## src/rtl/cpu_pkg.sv

```systemverilog
// Shared types and sizing for the CPU pipeline control blocks.
// Latency: n/a (declarations only).
// Backpressure: n/a.
package cpu_pkg;

    typedef enum logic [1:0] {
        BOOT  = 2'd0,
        RUN   = 2'd1,
        STALL = 2'd2
    } hz_state_t;

    localparam int NUM_REGS_C = 16;
    localparam int RADDR_W_C  = 5;

endpackage

```

## src/rtl/retire_shift.sv

```systemverilog
// Delay line of {valid, rd} tags tracking register writes in flight to writeback.
// Latency: DEPTH cycles from i_vld/i_dat to o_vld/o_dat (output is registered).
// Backpressure: none; shifts every cycle, empty slots travel as invalid.
module retire_shift #(
    parameter int DEPTH = 2,
    parameter int W     = 5
) (
    input  logic         clk,
    input  logic         rst_n,
    input  logic         i_vld,
    input  logic [W-1:0] i_dat,
    output logic         o_vld,
    output logic [W-1:0] o_dat
);

    logic [DEPTH-1:0] r_vld;
    logic [W-1:0]     r_dat [DEPTH];

    always_ff @(posedge clk or negedge rst_n) begin
        if (!rst_n) begin
            r_vld <= '0;
            for (int i = 0; i < DEPTH; i++) begin
                r_dat[i] <= '0;
            end
        end else begin
            r_vld[0] <= i_vld;
            r_dat[0] <= i_dat;
            for (int i = 1; i < DEPTH; i++) begin
                r_vld[i] <= r_vld[i-1];
                r_dat[i] <= r_dat[i-1];
            end
        end
    end

    assign o_vld = r_vld[DEPTH-1];
    assign o_dat = r_dat[DEPTH-1];

endmodule

```

## src/rtl/hazard_ctrl.sv

```systemverilog
// RAW interlock: scoreboard of in-flight writes, stalls fetch while decode reads one; optional HAZARD_STATS_EN stall counter.
// Latency: all outputs combinational from state, scoreboard and dec_* inputs.
// Backpressure: stall/bubble held while a source is pending and for BOOT_CYCLES after reset.
module hazard_ctrl
    import cpu_pkg::*;
#(
    parameter int NUM_REGS    = NUM_REGS_C,
    parameter int RADDR_W     = RADDR_W_C,
    parameter int WB_LATENCY  = 2,
    parameter int BOOT_CYCLES = 2
) (
    input  logic                clk,
    input  logic                reset,
    input  logic                dec_valid,
    input  logic [RADDR_W-1:0]  dec_rs1,
    input  logic [RADDR_W-1:0]  dec_rs2,
    input  logic                dec_use_rs1,
    input  logic                dec_use_rs2,
    input  logic [RADDR_W-1:0]  dec_rd,
    input  logic                dec_wen,
    output logic                stall,
    output logic                bubble,
    output logic                issue,
    output logic [NUM_REGS-1:0] pending
`ifdef HAZARD_STATS_EN
    ,
    output logic [31:0]         stall_cycles
`endif
);

    localparam int BCW = (BOOT_CYCLES > 1) ? $clog2(BOOT_CYCLES) : 1;

    hz_state_t           r_state;
    hz_state_t           w_state_nxt;
    logic [BCW-1:0]      r_boot_cnt;
    logic [NUM_REGS-1:0] r_pending;

    logic                w_rs1_hit;
    logic                w_rs2_hit;
    logic                w_hz;
    logic [NUM_REGS-1:0] w_rd_onehot;
    logic [NUM_REGS-1:0] w_set_mask;
    logic [NUM_REGS-1:0] w_clr_mask;
    logic                w_rd_ok;
    logic                w_ret_vld;
    logic [RADDR_W-1:0]  w_ret_dat;

    // Index 0 is hardwired zero and out-of-range indices are never tracked,
    // so the loops start at 1 and stop at NUM_REGS-1.
    always_comb begin
        w_rs1_hit   = 1'b0;
        w_rs2_hit   = 1'b0;
        w_rd_onehot = '0;
        w_clr_mask  = '0;
        for (int i = 1; i < NUM_REGS; i++) begin
            if (dec_rs1 == RADDR_W'(i)) w_rs1_hit = r_pending[i];
            if (dec_rs2 == RADDR_W'(i)) w_rs2_hit = r_pending[i];
            if (dec_rd == RADDR_W'(i))  w_rd_onehot[i] = 1'b1;
            if (w_ret_dat == RADDR_W'(i)) w_clr_mask[i] = w_ret_vld;
        end
    end

    assign w_hz = dec_valid & ((dec_use_rs1 & w_rs1_hit) | (dec_use_rs2 & w_rs2_hit));

    always_comb begin
        stall       = 1'b1;
        bubble      = 1'b1;
        issue       = 1'b0;
        w_state_nxt = r_state;
        case (r_state)
            BOOT: begin
                if (r_boot_cnt == BCW'(BOOT_CYCLES - 1)) w_state_nxt = RUN;
            end
            RUN, STALL: begin
                if (w_hz) begin
                    w_state_nxt = STALL;
                end else begin
                    stall       = 1'b0;
                    bubble      = 1'b0;
                    issue       = dec_valid;
                    w_state_nxt = RUN;
                end
            end
            default: w_state_nxt = BOOT;
        endcase
    end

    assign w_rd_ok    = |w_rd_onehot;
    assign w_set_mask = w_rd_onehot & {NUM_REGS{issue & dec_wen}};

    retire_shift #(
        .DEPTH (WB_LATENCY),
        .W     (RADDR_W)
    ) u_retire_shift (
        .clk   (clk),
        .rst_n (reset),
        .i_vld (issue & dec_wen & w_rd_ok),
        .i_dat (dec_rd),
        .o_vld (w_ret_vld),
        .o_dat (w_ret_dat)
    );

    always_ff @(posedge clk or negedge reset) begin
        if (!reset) begin
            r_state    <= BOOT;
            r_boot_cnt <= '0;
            r_pending  <= '0;
        end else begin
            r_state <= w_state_nxt;
            if (r_state == BOOT) r_boot_cnt <= r_boot_cnt + BCW'(1);
            // A newer writer to the retiring register keeps its bit set.
            r_pending <= (r_pending & ~w_clr_mask) | w_set_mask;
        end
    end

    assign pending = r_pending;

`ifdef HAZARD_STATS_EN
    logic [31:0] r_stall_cycles;

    always_ff @(posedge clk or negedge reset) begin
        if (!reset) begin
            r_stall_cycles <= '0;
        end else if ((r_state != BOOT) && w_hz && (r_stall_cycles != '1)) begin
            r_stall_cycles <= r_stall_cycles + 32'd1;
        end
    end

    assign stall_cycles = r_stall_cycles;
`endif

endmodule

```

## config.mk

```make
export PLATFORM = asap7
export DESIGN_NAME = hazard_ctrl
export DESIGN_NICKNAME = d
export VERILOG_FILES = /design/src/rtl/cpu_pkg.sv /design/src/rtl/retire_shift.sv /design/src/rtl/hazard_ctrl.sv
export SDC_FILE = /design/constraint.sdc
export NUM_CORES = 1
export LEC_CHECK = 0
export BUFFER_PORTS_ARGS = -buffer_cell BUFx4_ASAP7_75t_R
export CAP_MARGIN = 20
export CORE_AREA = 2.5 2.5 9.9 10.1
export CORNER = WC
export CTS_BUF_LIST = BUFx2_ASAP7_75t_R
export CTS_CLUSTER_SIZE = 20
export DETAILED_ROUTE_END_ITERATION = 12
export DIE_AREA = 0 0 12.4 12.6
export HOLD_SLACK_MARGIN = 3.0
export PLACE_DENSITY = 0.8
export SYNTH_ARGS = -nofsm -noshare
export SYNTH_HDL_FRONTEND = slang
export SYNTH_SLANG_ARGS = --single-unit
```

## constraint.sdc

```tcl
# times in ps, capacitances in fF
create_clock -name clk -period 470 [get_ports clk]
set_input_delay 70.5 -clock clk [delete_from_list [all_inputs] [get_ports clk]]
set_output_delay 70.5 -clock clk [all_outputs]
set_load 10 [all_outputs]
```

==> out/qor.txt, run 1 <==
RUN STATUS
----------------------------------------------------------------------------------
Status                                                                finished, violations left
Failing checks                                                        setup timing

SYNTH
----------------------------------------------------------------------------------
Area share of fa/ha/maj cells after synthesis                                    0
Simple-gate share of the synthesized area                                    0.247
Total of warnings raised by yosys                                                1
Post-synthesis xor/xnor area fraction                                      0.00588
Compound-Gate Fraction of Synth Area                                         0.224
Average size of a mapped cell                                            0.129 um2
Main combinational cell family by area after synthesis                simple AND/OR/NAND/NOR gates
Fraction of registers with async set/reset                                    1.00
Number of flip-flops and latches in the synthesized netlist                     30
Post-synthesis cell type count                                                  29
Primary flip-flop cell chosen by synthesis mapping                     DFFASRHQNx1
Sequential fraction of the synthesis area                                    0.417
Synthesized cell area                                                     27.3 um2
Cell count after synthesis                                                     212

FLOORPLANNING
----------------------------------------------------------------------------------
Area of the core region                                                   53.5 um2
Die X-Extent                                                               12.4 um
Die area                                                                   156 um2
Chip height                                                                12.6 um
Initial core utilization                                                     0.510
Num ports                                                                       40
Number of core rows                                                             27

CELLS AND AREA
----------------------------------------------------------------------------------
Register area                                                             11.4 um2
Final antenna diode count                                                        0
Net count reported at finish                                                   337
Signed area change from the synthesized netlist to the final layout          38.4%
Area of the multi-input gates                                             13.1 um2
Utilization after layout                                                     0.706
Layout filler cell count                                                       267
Fraction of layout instances using a drive strength above 1                  0.397
Fin cells                                                                      371

CLOCKING
----------------------------------------------------------------------------------
Insertion delay of the later-clocked pin in the worst-skew pair              73 ps
TritonCTS buffer count                                                           5
Root buffer cell                                                             BUFx2
Clock-pin slew on the worst setup and hold paths                             43 ps
H-tree levels                                                                    2
Clk buf depth                                                                    2
Number of sinks handled by clock tree synthesis                                 30
TritonCTS clock tree                                                         built

RUN
----------------------------------------------------------------------------------
Max-capacitance violation count                                                  0

STA
----------------------------------------------------------------------------------
Final Worst Setup Slack                                                   -91.7 ps
Count of final setup violators                                                  19
Highest achievable clock rate                                             1.78 GHz
Slew headroom                                                                0.667
Worst-Margin Slew                                                           107 ps
Final count of hold timing violations                                            0
Setup repair after global routing missed its margin                           true
Final period util                                                             1.20
Slew Limit Fails                                                                 0
Post-route worst hold slack                                                11.6 ps
Minimum period implied by the final worst setup slack                       562 ps
Clock skew after layout                                                    6.57 ps

PLACEMENT
----------------------------------------------------------------------------------
Inst Count DP                                                                  354
Placer Congestion                                                            0.585
Total of buffers placed on input and output ports                               38
Setup slack after placement                                               -47.5 ps
Final HPWL from detailed placement                                          512 um

GRT
----------------------------------------------------------------------------------
Largest net degree at the start of global routing                               31
Number of global-route vias before repair                                     2049
Most Used Layer, Global Route                                                   M3
Total global routing track utilization                                      0.0486
First-pass GRT wire length                                                  992 um
M4 Resource Use GR                                                          0.0250
Global-route track usage on M2                                              0.0990
Remaining Overflow, GRT                                                          0
M3 capacity usage during global routing                                      0.101

POWER AND IR DROP
----------------------------------------------------------------------------------
Power consumption                                                           247 uW
Leakage                                                                   0.408 uW
Worst IR drop on VDD                                                       1.49 mV
Power per cell area                                                    6530 mW/mm2

SETUP PATH
----------------------------------------------------------------------------------
CP required                                                                 400 ps
Category of the most critical setup path                              flip-flop to output pin
Critical path peak fanout                                                        4
Critical path startpoint category                                        flip-flop
Depth of the most critical reg-to-reg path                                       8
Critical Path End Type                                                  output pin
Critical path data arrival time                                             491 ps

ROUTING
----------------------------------------------------------------------------------
Count of antenna-violating nets left after detailed routing                      0
First-pass DRT Iterations                                                        4
DRC Markers                                                                      0
Final Routed Wirelength                                                     623 um
DR vias                                                                       2226
Via-per-instance ratio                                                        6.00
Iteration-0 DRC Markers                                                         89
WL per Instance                                                            1.68 um

HOLD PATH
----------------------------------------------------------------------------------
Worst hold path type                                                  input pin to flip-flop
Number of cells on the worst hold path                                           1

## cell usage after synthesis (2+ instances only)
| master | count | share of area |
|---|---|---|
| OAI21x1 | 2 | 0.0085 |
| OA21x2 | 4 | 0.015 |
| AOI21x1 | 15 | 0.064 |
| OR4x1 | 3 | 0.011 |
| NOR2x1 | 4 | 0.013 |
| AO21x1 | 16 | 0.051 |
| INVx1 | 43 | 0.069 |
| AND4x1 | 5 | 0.019 |
| AO32x1 | 3 | 0.013 |
| OR3x1 | 4 | 0.013 |
| AND5x1 | 2 | 0.0085 |
| OA211x2 | 9 | 0.038 |
| OR2x2 | 3 | 0.0096 |
| AOI221x1 | 2 | 0.015 |
| AND3x1 | 29 | 0.093 |
| AND2x2 | 9 | 0.029 |
| BUFx3 | 3 | 0.0096 |
| BUFx6f | 2 | 0.011 |
| DFFASRHQNx1 | 30 | 0.42 |
| NAND2x1 | 11 | 0.035 |
| BUFx2 | 5 | 0.013 |
## placed cells by master (no fill, tap or decap), drive strengths merged, types with 2 or more instances in the layout
| cell type | count |
|---|---|
| AND2 | 9 |
| AND3 | 29 |
| AND4 | 5 |
| AND5 | 3 |
| AO21 | 16 |
| AO32 | 3 |
| AOI21 | 15 |
| AOI221 | 2 |
| BUF | 84 |
| DFFASRHQN | 30 |
| INV | 45 |
| NAND2 | 11 |
| NOR2 | 4 |
| OA21 | 4 |
| OA211 | 9 |
| OAI21 | 2 |
| OR2 | 3 |
| OR3 | 4 |
| OR4 | 3 |
| TIEHI | 30 |
## report_power, final
part	leakage (uW)	total (uW)	switching (uW)	internal [uW]
registers	0.0669	73.7	10.9	62.7
clock network	0.00707	30.1	19.1	10.9
logic	0.334	143	83.5	59.0
total	0.408	247	114	133
## state kept, by name, summed over array words and instances (netlist names)
signal / count
u_retire_shift.r_dat: 5
u_retire_shift.o_dat: 5
u_retire_shift.r_vld: 2
r_state: 2
r_boot_cnt: 1
pending: 15
## cells by family after synthesis
family,after synthesis
xor+xnor,1
simple gates,72
flops,30
buf+inv,53
compound gates,54
other cells,2
## final timing paths
path / startpoint / endpoint / slack (ps)
worst max-delay path: pending[11]$_DFF_PN0_ / stall / -92
worst min-delay path: dec_rd[3] / u_retire_shift.r_dat[8]$_DFF_PN0_ / 12
worst max register to register: pending[3]$_DFF_PN0_ / u_retire_shift.r_vld[0]$_DFF_PN0_ / -29
worst min register to register: u_retire_shift.r_dat[9]$_DFF_PN0_ / u_retire_shift.o_dat[4]$_DFF_PN0_ / 62
max in group asynchronous: reset / u_retire_shift.o_dat[2]$_DFF_PN0_ / 401
min in group asynchronous: reset / u_retire_shift.r_dat[5]$_DFF_PN0_ / 28
## final cells by class
type | instances | share of cell area
tap | 54 | 0.0417
inverter | 43 | 0.0567
clock inverter | 2 | 0.00309
sequential | 30 | 0.301
multi-input combinational | 127 | 0.347
clock buffer | 6 | 0.0116
tie | 31 | 0.0359
timing repair buffer | 78 | 0.203
## critical path, stage by stage, from the launching register on
cell         delay (ps)
DFFASRHQNx1         116
BUFx3                41
NAND2x1              15
OA21x2               32
AO221x1              42
AO211x2              35
AOI221x1             44
OAI21x1              44
BUFx6f               46
## repair_timing
item	CTS	global route
setup buffers	2	2
gates resized for setup	8	10
hold endpoints to repair	0	4
pin swaps	4	2
endpoints found under the setup margin	20	21
gates cloned	0	1
hold buffers	0	4
## layer usage
metal / up-vias / wire, um
M7: - / 0
M6: 0 / 0
M5: 2 / 11
M4: 18 / 81
M3: 141 / 318
M2: 1172 / 211
M1: 893 / -
## stage by stage
| step | TNS (ps) | area, um2 |
|---|---|---|
| after floorplan | -173 | 28.9 |
| after global placement | -521 | 35.8 |
| after global routing | -697 | 37.8 |
| after detailed placement | -618 | 35.8 |
| after CTS | -520 | 36.7 |
| final | -468 | 37.8 |
Power figures use the tool's default switching activity.
==> inputs of run 2 (changes only) <==
--- a/config.mk
+++ b/config.mk
@@ -7,14 +7,14 @@
 export LEC_CHECK = 0
 export BUFFER_PORTS_ARGS = -buffer_cell BUFx4_ASAP7_75t_R
 export CAP_MARGIN = 20
-export CORE_AREA = 2.5 2.5 9.9 10.1
+export CORE_AREA = 2.5 2.5 10 10.2
 export CORNER = WC
-export CTS_BUF_LIST = BUFx2_ASAP7_75t_R
+export CTS_BUF_LIST = BUFx16f_ASAP7_75t_R
 export CTS_CLUSTER_SIZE = 20
 export DETAILED_ROUTE_END_ITERATION = 12
-export DIE_AREA = 0 0 12.4 12.6
+export DIE_AREA = 0 0 12.5 12.7
 export HOLD_SLACK_MARGIN = 3.0
-export PLACE_DENSITY = 0.8
+export PLACE_DENSITY = 0.78
 export SYNTH_ARGS = -nofsm -noshare
 export SYNTH_HDL_FRONTEND = slang
 export SYNTH_SLANG_ARGS = --single-unit
==> run 2 against run 1 <==
Effect of this change: the run still ends with setup timing unresolved; design area up 1.1%; wire length decreased by 0.64%; utilization fell by 0.27 points; critical path depth unchanged; sequential share of layout area is 0.32 points lower; non-clock buffer count is 2 lower; worst setup slack improved by 26 ps; maximum frequency up 4.9%; cell count decreased by 0.54%; via count up 0.58%.
==> out/qor.txt, run 2 (synthesis results as in run 1) <==
STA
-------------------------------------------------------------------------------------
Final setup TNS                                                               -332 ps   +136 ps
Count of final setup violators                                                     11   -8
Minimum period implied by the final worst setup slack                          535 ps   -26.3 ps
Post-route worst hold slack                                                   31.0 ps   +19.3 ps
Highest achievable clock rate                                                1.87 GHz   +4.9%
Final period util                                                                1.14   -0.0559
Slew headroom                                                                   0.680   +0.0134
Final count of hold timing violations                                               0   unchanged
Worst-Margin Slew                                                              102 ps   -4.30 ps
Setup repair after global routing missed its margin                              true
Slew Limit Fails                                                                    0   unchanged
Final Worst Setup Slack                                                      -65.4 ps   +26.3 ps
Clock skew after layout                                                       2.66 ps   -3.91 ps

GRT
-------------------------------------------------------------------------------------
Remaining Overflow, GRT                                                             0   unchanged
First-pass GRT wire length                                                     999 um   +0.71%
Total global routing track utilization                                         0.0487   +0.0000909
Largest net degree at the start of global routing                                  31   unchanged
Number of global-route vias before repair                                        2109   +2.9%

SETUP PATH
-------------------------------------------------------------------------------------
Register-to-Register Setup Slack                                               -21 ps   +8 ps
Critical path data arrival time                                                465 ps   -26 ps
Category of the most critical setup path                                 flip-flop to output pin
Critical path peak fanout                                                           4   unchanged
CP required                                                                    400 ps   about the same
Critical Path End Type                                                     output pin
Critical path startpoint category                                           flip-flop

FLOORPLANNING
-------------------------------------------------------------------------------------
Num ports                                                                          40   unchanged
Die area                                                                      159 um2   +1.6%
Die X-Extent                                                                  12.5 um   +0.81%
Chip height                                                                   12.7 um   +0.79%
Area of the core region                                                      54.3 um2   +1.5%
Initial core utilization                                                        0.502   -0.00739
Number of core rows                                                                27   unchanged

PLACEMENT
-------------------------------------------------------------------------------------
Setup slack after placement                                                  -46.7 ps   +0.809 ps
Placer Congestion                                                               0.592   +1.2%
Total of buffers placed on input and output ports                                  38   unchanged
Final HPWL from detailed placement                                             514 um   +0.39%
Inst Count DP                                                                     358   +1.1%

POWER AND IR DROP
-------------------------------------------------------------------------------------
Leakage                                                                      0.417 uW   +2.3%
Power per cell area                                                       7830 mW/mm2   +20%
Worst IR drop on VDD                                                          2.07 mV   +38%

CLOCKING
-------------------------------------------------------------------------------------
Clk buf depth                                                                       2   unchanged
Insertion delay of the later-clocked pin in the worst-skew pair                 55 ps   -19 ps
H-tree levels                                                                       2   unchanged
CTS Hold Bufs                                                                       0   unchanged
TritonCTS buffer count                                                              5   unchanged
Root buffer cell                                                              BUFx16f
Clock-pin slew on the worst setup and hold paths                                13 ps   -29 ps
Number of sinks handled by clock tree synthesis                                    30   unchanged
TritonCTS clock tree                                                            built

ROUTING
-------------------------------------------------------------------------------------
Final Routed Wirelength                                                        619 um   -0.64%
Iteration-0 DRC Markers                                                            47   -47%
DRC Markers                                                                         0   unchanged
Count of antenna-violating nets left after detailed routing                         0   unchanged
DR vias                                                                          2239   +0.58%
WL per Instance                                                               1.68 um   -0.10%
Via-per-instance ratio                                                           6.07   +1.1%
First-pass DRT Iterations                                                           4   unchanged

RUN
-------------------------------------------------------------------------------------
Max-capacitance violation count                                                     0   unchanged

CELLS AND AREA
-------------------------------------------------------------------------------------
Final antenna diode count                                                           0   unchanged
Fin cells                                                                         369   -0.54%
Flip-flop count of the largest register after layout                               15   unchanged
Fraction of layout instances using a drive strength above 1                     0.387   -0.0102
Layout filler cell count                                                          291   +9.0%
Most used cells in the layout excluding fill and tap cells               BUFx4, INVx1, BUFx2
Net count reported at finish                                                      335   -0.59%
Most frequent standard cell in the layout excluding fill and tap cells          BUFx4
Signed area change from the synthesized netlist to the final layout             39.9%

HOLD PATH
-------------------------------------------------------------------------------------
Worst hold path type                                                     input pin to flip-flop

RUN STATUS
-------------------------------------------------------------------------------------
Status                                                                   finished, violations left
Failing checks                                                           setup timing

## run 2: changes by cell type in the layout (fill, tap and decap cells not counted)
cell / previous run / this run
INVx1: 33 / 34
BUFx6f: 7 / 4
BUFx16f: 0 / 5
BUFx2: 34 / 31
NOR2x1: 3 / 4
NOR2x2: 1 / 0
BUFx12f: 2 / 0
## run 2: metrics by stage
step | power (uW) | util | instance area (um2)
after floorplan | 172 | - | 28.9
after global placement | 211 | 0.664 | 36.1
after detailed placement | 213 | 0.664 | 36.1
after CTS | 298 | 0.699 | 38.0
after global routing | 309 | 0.703 | 38.2
final | 299 | 0.703 | 38.2
## run 2: layout make-up
cell class,count,area (um2),area share
Multi-Input combinational cell,127,13.0,0.341
Timing Repair Buffer,76,6.94,0.182
Inverter,43,2.14,0.0561
Sequential cell,30,11.4,0.298
Tie cell,31,1.36,0.0355
Clock buffer,5,1.60,0.0420
Clock inverter,3,0.160,0.00420
Tap cell,54,1.57,0.0412
## run 2: metal layers
layer | GRT usage | up-vias | wire length [um]
M7 | 0 | - | 0
M6 | 0 | 0 | 0
M5 | 0.0149 | 0 | 14
M4 | 0.0299 | 21 | 92
M3 | 0.0965 | 136 | 299
M2 | 0.0961 | 1193 | 212
M1 | - | 889 | -
## run 2: timing repair
item                                    4_1_cts  5_1_grt
resized for setup                             4        2
endpoints found under the hold margin         0        0
endpoints found under the setup margin       11       15
setup buffers                                 1        2
pin swaps                                     7        5
## run 2: critical path: stages (launching register included)
cell and delay (ps):
DFFASRHQNx1 100, BUFx3 41, NAND2x1 16, OA21x2 32
AO221x1 42, AO211x2 37, AOI221x1 48, AND2x2 56
BUFx6f 35
## run 2: final timing paths
path / start / endpoint / cells past startpoint
worst max-delay path: pending[11]$_DFF_PN0_ / issue / 8
worst min-delay path: dec_rd[4] / u_retire_shift.r_dat[9]$_DFF_PN0_ / 1
worst max register to register: pending[3]$_DFF_PN0_ / pending[10]$_DFF_PN0_ / 8
worst min register to register: u_retire_shift.r_dat[5]$_DFF_PN0_ / u_retire_shift.o_dat[0]$_DFF_PN0_ / 1
max in group asynchronous: reset / pending[15]$_DFF_PN0_ / 1
min in group asynchronous: reset / u_retire_shift.r_dat[6]$_DFF_PN0_ / 1
## run 2: power breakdown
part | switching (uW) | internal, uW
combinational | 84.2 | 57.8
sequential | 9.65 | 63.5
clock | 25.2 | 58.2
total | 119 | 179
==> inputs of run 3 (changes only) <==
--- a/config.mk
+++ b/config.mk
@@ -5,16 +5,17 @@
 export SDC_FILE = /design/constraint.sdc
 export NUM_CORES = 1
 export LEC_CHECK = 0
+export ABC_AREA = 1
 export BUFFER_PORTS_ARGS = -buffer_cell BUFx4_ASAP7_75t_R
 export CAP_MARGIN = 20
-export CORE_AREA = 2.5 2.5 10 10.2
+export CORE_AREA = 2.5 2.5 10.3 10.5
 export CORNER = WC
 export CTS_BUF_LIST = BUFx16f_ASAP7_75t_R
 export CTS_CLUSTER_SIZE = 20
 export DETAILED_ROUTE_END_ITERATION = 12
-export DIE_AREA = 0 0 12.5 12.7
+export DIE_AREA = 0 0 12.8 13
 export HOLD_SLACK_MARGIN = 3.0
-export PLACE_DENSITY = 0.78
+export PLACE_DENSITY = 0.8
 export SYNTH_ARGS = -nofsm -noshare
 export SYNTH_HDL_FRONTEND = slang
 export SYNTH_SLANG_ARGS = --single-unit
==> run 3 against run 2 <==
Effect of this change: the flow still finishes with violations (setup timing); sequential power shrank 6.3%; cell count grew 1.4%; sequential share of layout area shrank 0.94 points; utilization shrank 2.8 points; synthesized area is 13% higher; clock-buffer cell count did not move; maximum frequency is 4.8% higher; critical path depth rose by 2; flip-flop and latch count unchanged; power fell by 16%.
==> out/qor.txt, run 3 <==
GRT
-------------------------------------------------------------------------------------
Largest net degree at the start of global routing                                  31   unchanged
M3 capacity usage during global routing                                         0.101   +0.00491
Remaining Overflow, GRT                                                             0   unchanged
Number of global-route vias before repair                                        2155   +2.2%
Global-route track usage on M2                                                 0.0988   +0.00273
M4 Resource Use GR                                                             0.0184   -0.0115
Total global routing track utilization                                         0.0488   +0.000161
First-pass GRT wire length                                                    1.04 mm   +3.7%
Most Used Layer, Global Route                                                      M3

ROUTING
-------------------------------------------------------------------------------------
First-pass DRT Iterations                                                           3   -1
Final Routed Wirelength                                                        642 um   +3.7%
Count of antenna-violating nets left after detailed routing                         0   unchanged
DRC Markers                                                                         0   unchanged
DR vias                                                                          2175   -2.9%
WL per Instance                                                               1.72 um   +2.3%
Via-per-instance ratio                                                           5.82   -4.2%
Iteration-0 DRC Markers                                                            49   +4.3%

SYNTH
-------------------------------------------------------------------------------------
Total of warnings raised by yosys                                                   1   unchanged
Post-synthesis xor/xnor area fraction                                          0.0104   +0.00456
Number of flip-flops and latches in the synthesized netlist                        30   unchanged
Top post-synthesis cells by area                                         DFFASRHQNx1, OAI21x1, OR3x1
Simple-gate share of the synthesized area                                       0.305   +0.0580
Primary flip-flop cell chosen by synthesis mapping                        DFFASRHQNx1
Sequential fraction of the synthesis area                                       0.370   -0.0468
Main combinational cell family by area after synthesis                   simple AND/OR/NAND/NOR gates
Most repeated cell in the gate-level netlist after synthesis                    INVx1
Area share of fa/ha/maj cells after synthesis                                       0   unchanged
Average size of a mapped cell                                               0.132 um2   +2.5%
Synthesized cell area                                                        30.7 um2   +13%
Leading cell types by count after synthesis                              INVx1, DFFASRHQNx1, OAI21x1
Post-synthesis cell type count                                                     32   +10%
Yosys top cell by area                                                    DFFASRHQNx1
Fraction of registers with async set/reset                                       1.00   unchanged
Cell count after synthesis                                                        233   +9.9%
Compound-Gate Fraction of Synth Area                                            0.186   -0.0380
Fraction of post-synthesis cell area in the top cell type by area               0.370   -0.0468

HOLD PATH
-------------------------------------------------------------------------------------
Worst hold path type                                                     input pin to flip-flop

POWER AND IR DROP
-------------------------------------------------------------------------------------
Worst IR drop on VDD                                                          2.04 mV   -1.5%
Power consumption                                                              251 uW   -16%
Power per cell area                                                       6370 mW/mm2   -19%
Leakage                                                                      0.431 uW   +3.4%

STA
-------------------------------------------------------------------------------------
Worst-Margin Slew                                                              143 ps   +40.4 ps
Final Worst Setup Slack                                                      -40.9 ps   +24.5 ps
Final count of hold timing violations                                               0   unchanged
Clock skew after layout                                                       2.68 ps   +0.0193 ps
Highest achievable clock rate                                                1.96 GHz   +4.8%
Setup repair after global routing missed its margin                              true
Count of final setup violators                                                     19   +8
Slew Limit Fails                                                                    0   unchanged
Post-route worst hold slack                                                   33.3 ps   +2.36 ps
Final setup TNS                                                               -192 ps   +140 ps
Slew headroom                                                                   0.554   -0.126
Final period util                                                                1.09   -0.0522
Minimum period implied by the final worst setup slack                          511 ps   -24.5 ps

PLACEMENT
-------------------------------------------------------------------------------------
Final HPWL from detailed placement                                             547 um   +6.4%
Inst Count DP                                                                     360   +0.56%
Total of buffers placed on input and output ports                                  38   unchanged
Placer Congestion                                                               0.543   -8.4%

CELLS AND AREA
-------------------------------------------------------------------------------------
Most used cells in the layout excluding fill and tap cells               BUFx4, INVx1, DFFASRHQNx1, TIEHIx1, OAI21x1
Fin cells                                                                         374   +1.4%
Net count reported at finish                                                      338   +0.90%
Most frequent standard cell in the layout excluding fill and tap cells          BUFx4
Fraction of layout instances using a drive strength above 1                     0.340   -0.0477
Signed area change from the synthesized netlist to the final layout             28.2%
Flip-flop count of the largest register after layout                               15   unchanged
Final antenna diode count                                                           0   unchanged

SETUP PATH
-------------------------------------------------------------------------------------
CP required                                                                    400 ps   about the same
Critical path peak fanout                                                           3   -1
Critical path data arrival time                                                440 ps   -25 ps
Critical path startpoint category                                           flip-flop
Critical Path End Type                                                     output pin
Category of the most critical setup path                                 flip-flop to output pin

FLOORPLANNING
-------------------------------------------------------------------------------------
Die area                                                                      166 um2   +4.8%
Die X-Extent                                                                  12.8 um   +2.4%
Chip height                                                                     13 um   +2.4%
Num ports                                                                          40   unchanged
Initial core utilization                                                        0.527   +0.0243
Number of core rows                                                                28   +3.7%
Area of the core region                                                      58.4 um2   +7.5%

CLOCKING
-------------------------------------------------------------------------------------
Clk buf depth                                                                       2   unchanged
Root buffer cell                                                              BUFx16f
TritonCTS buffer count                                                              5   unchanged
H-tree levels                                                                       2   unchanged
Clock-pin slew on the worst setup and hold paths                                14 ps   about the same
TritonCTS clock tree                                                            built
Number of sinks handled by clock tree synthesis                                    30   unchanged
CTS Hold Bufs                                                                       0   unchanged
Insertion delay of the later-clocked pin in the worst-skew pair                 55 ps   about the same

RUN STATUS
-------------------------------------------------------------------------------------
Failing checks                                                           setup timing
Status                                                                   finished, violations left

RUN
-------------------------------------------------------------------------------------
Max-capacitance violation count                                                     0   unchanged

[run 3: final cells by class]
cell class | instances | area (um2)
Multi-Input combinational cell | 148 | 15.5
Clock buffer | 5 | 1.60
Clock inverter | 3 | 0.190
Sequential cell | 30 | 11.4
Fill cell | 321 | 19.0
Tie cell | 31 | 1.36
Timing Repair Buffer | 56 | 5.44
Inverter | 45 | 2.38
Tap cell | 56 | 1.63
[run 3: logic make-up (layout without fill, tap and decap cells)]
logic type             after synthesis  after routing
XOR/XNOR                             2              2
AND/OR/NAND/NOR                     93             93
AO/OA/AOI/OAI                       53             53
other                                2             31
flip-flops                          30             30
buffers and inverters               53            109
[run 3: worst paths after layout]
check                                                   from                                 to  slack (ps)  cells past startpoint
max in group asynchronous                              reset               pending[4]$_DFF_PN0_         404                      1
min reg2reg                u_retire_shift.r_vld[0]$_DFF_PN0_  u_retire_shift.r_vld[1]$_DFF_PN0_          69                      1
max reg2reg                             pending[7]$_DFF_PN0_  u_retire_shift.r_vld[0]$_DFF_PN0_          -9                     11
max                                     pending[7]$_DFF_PN0_                              stall         -41                     10
min                                                dec_rd[0]  u_retire_shift.r_dat[5]$_DFF_PN0_          33                      1
min in group asynchronous                              reset  u_retire_shift.r_dat[5]$_DFF_PN0_          37                      1
[run 3: power by group]
| group | total [uW] | switching, uW | internal (uW) |
|---|---|---|---|
| clock network | 85.0 | 26.3 | 58.7 |
| registers | 68.6 | 6.74 | 61.8 |
| logic | 97.5 | 59.2 | 38.0 |
| total | 251 | 92.2 | 158 |
[run 3: critical path, cell delays in order, from the launching register on]
cell and delay [ps]:
DFFASRHQNx1 113, BUFx3 44, OAI22x1 20, NOR2x1 24, NOR2x1 20, OAI21x1 18, AOI21x1 30, NOR2x2 28
INVx2 15, AO21x2 36, BUFx6f 36
[run 3: per-stage QoR]
step / worst slack [ps] / cell area [um2] / utilization
finish: -40.9 / 39.4 / 0.675
global route: -53.5 / 39.4 / 0.675
CTS: -38.5 / 39.3 / 0.673
detailed placement: -30.2 / 37.1 / 0.635
global placement: -27.5 / 37.1 / 0.635
floorplan: -54.6 / 32.2 / -
[run 3: timing repair]
action	4_1_cts	5_1_grt
setup endpoints to repair	3	3
setup buffers	4	2
resized for setup	6	0
pin swaps	7	1
[run 3: routing by layer]
metal  wire length (um)  part of all wire  up-vias
M6                    0                 0        0
M3                  324              0.50      115
M1                    -                 -      880
M7                    0                 0        -
M5                   28             0.044        0
M4                   63             0.098       21
M2                  225              0.35     1159
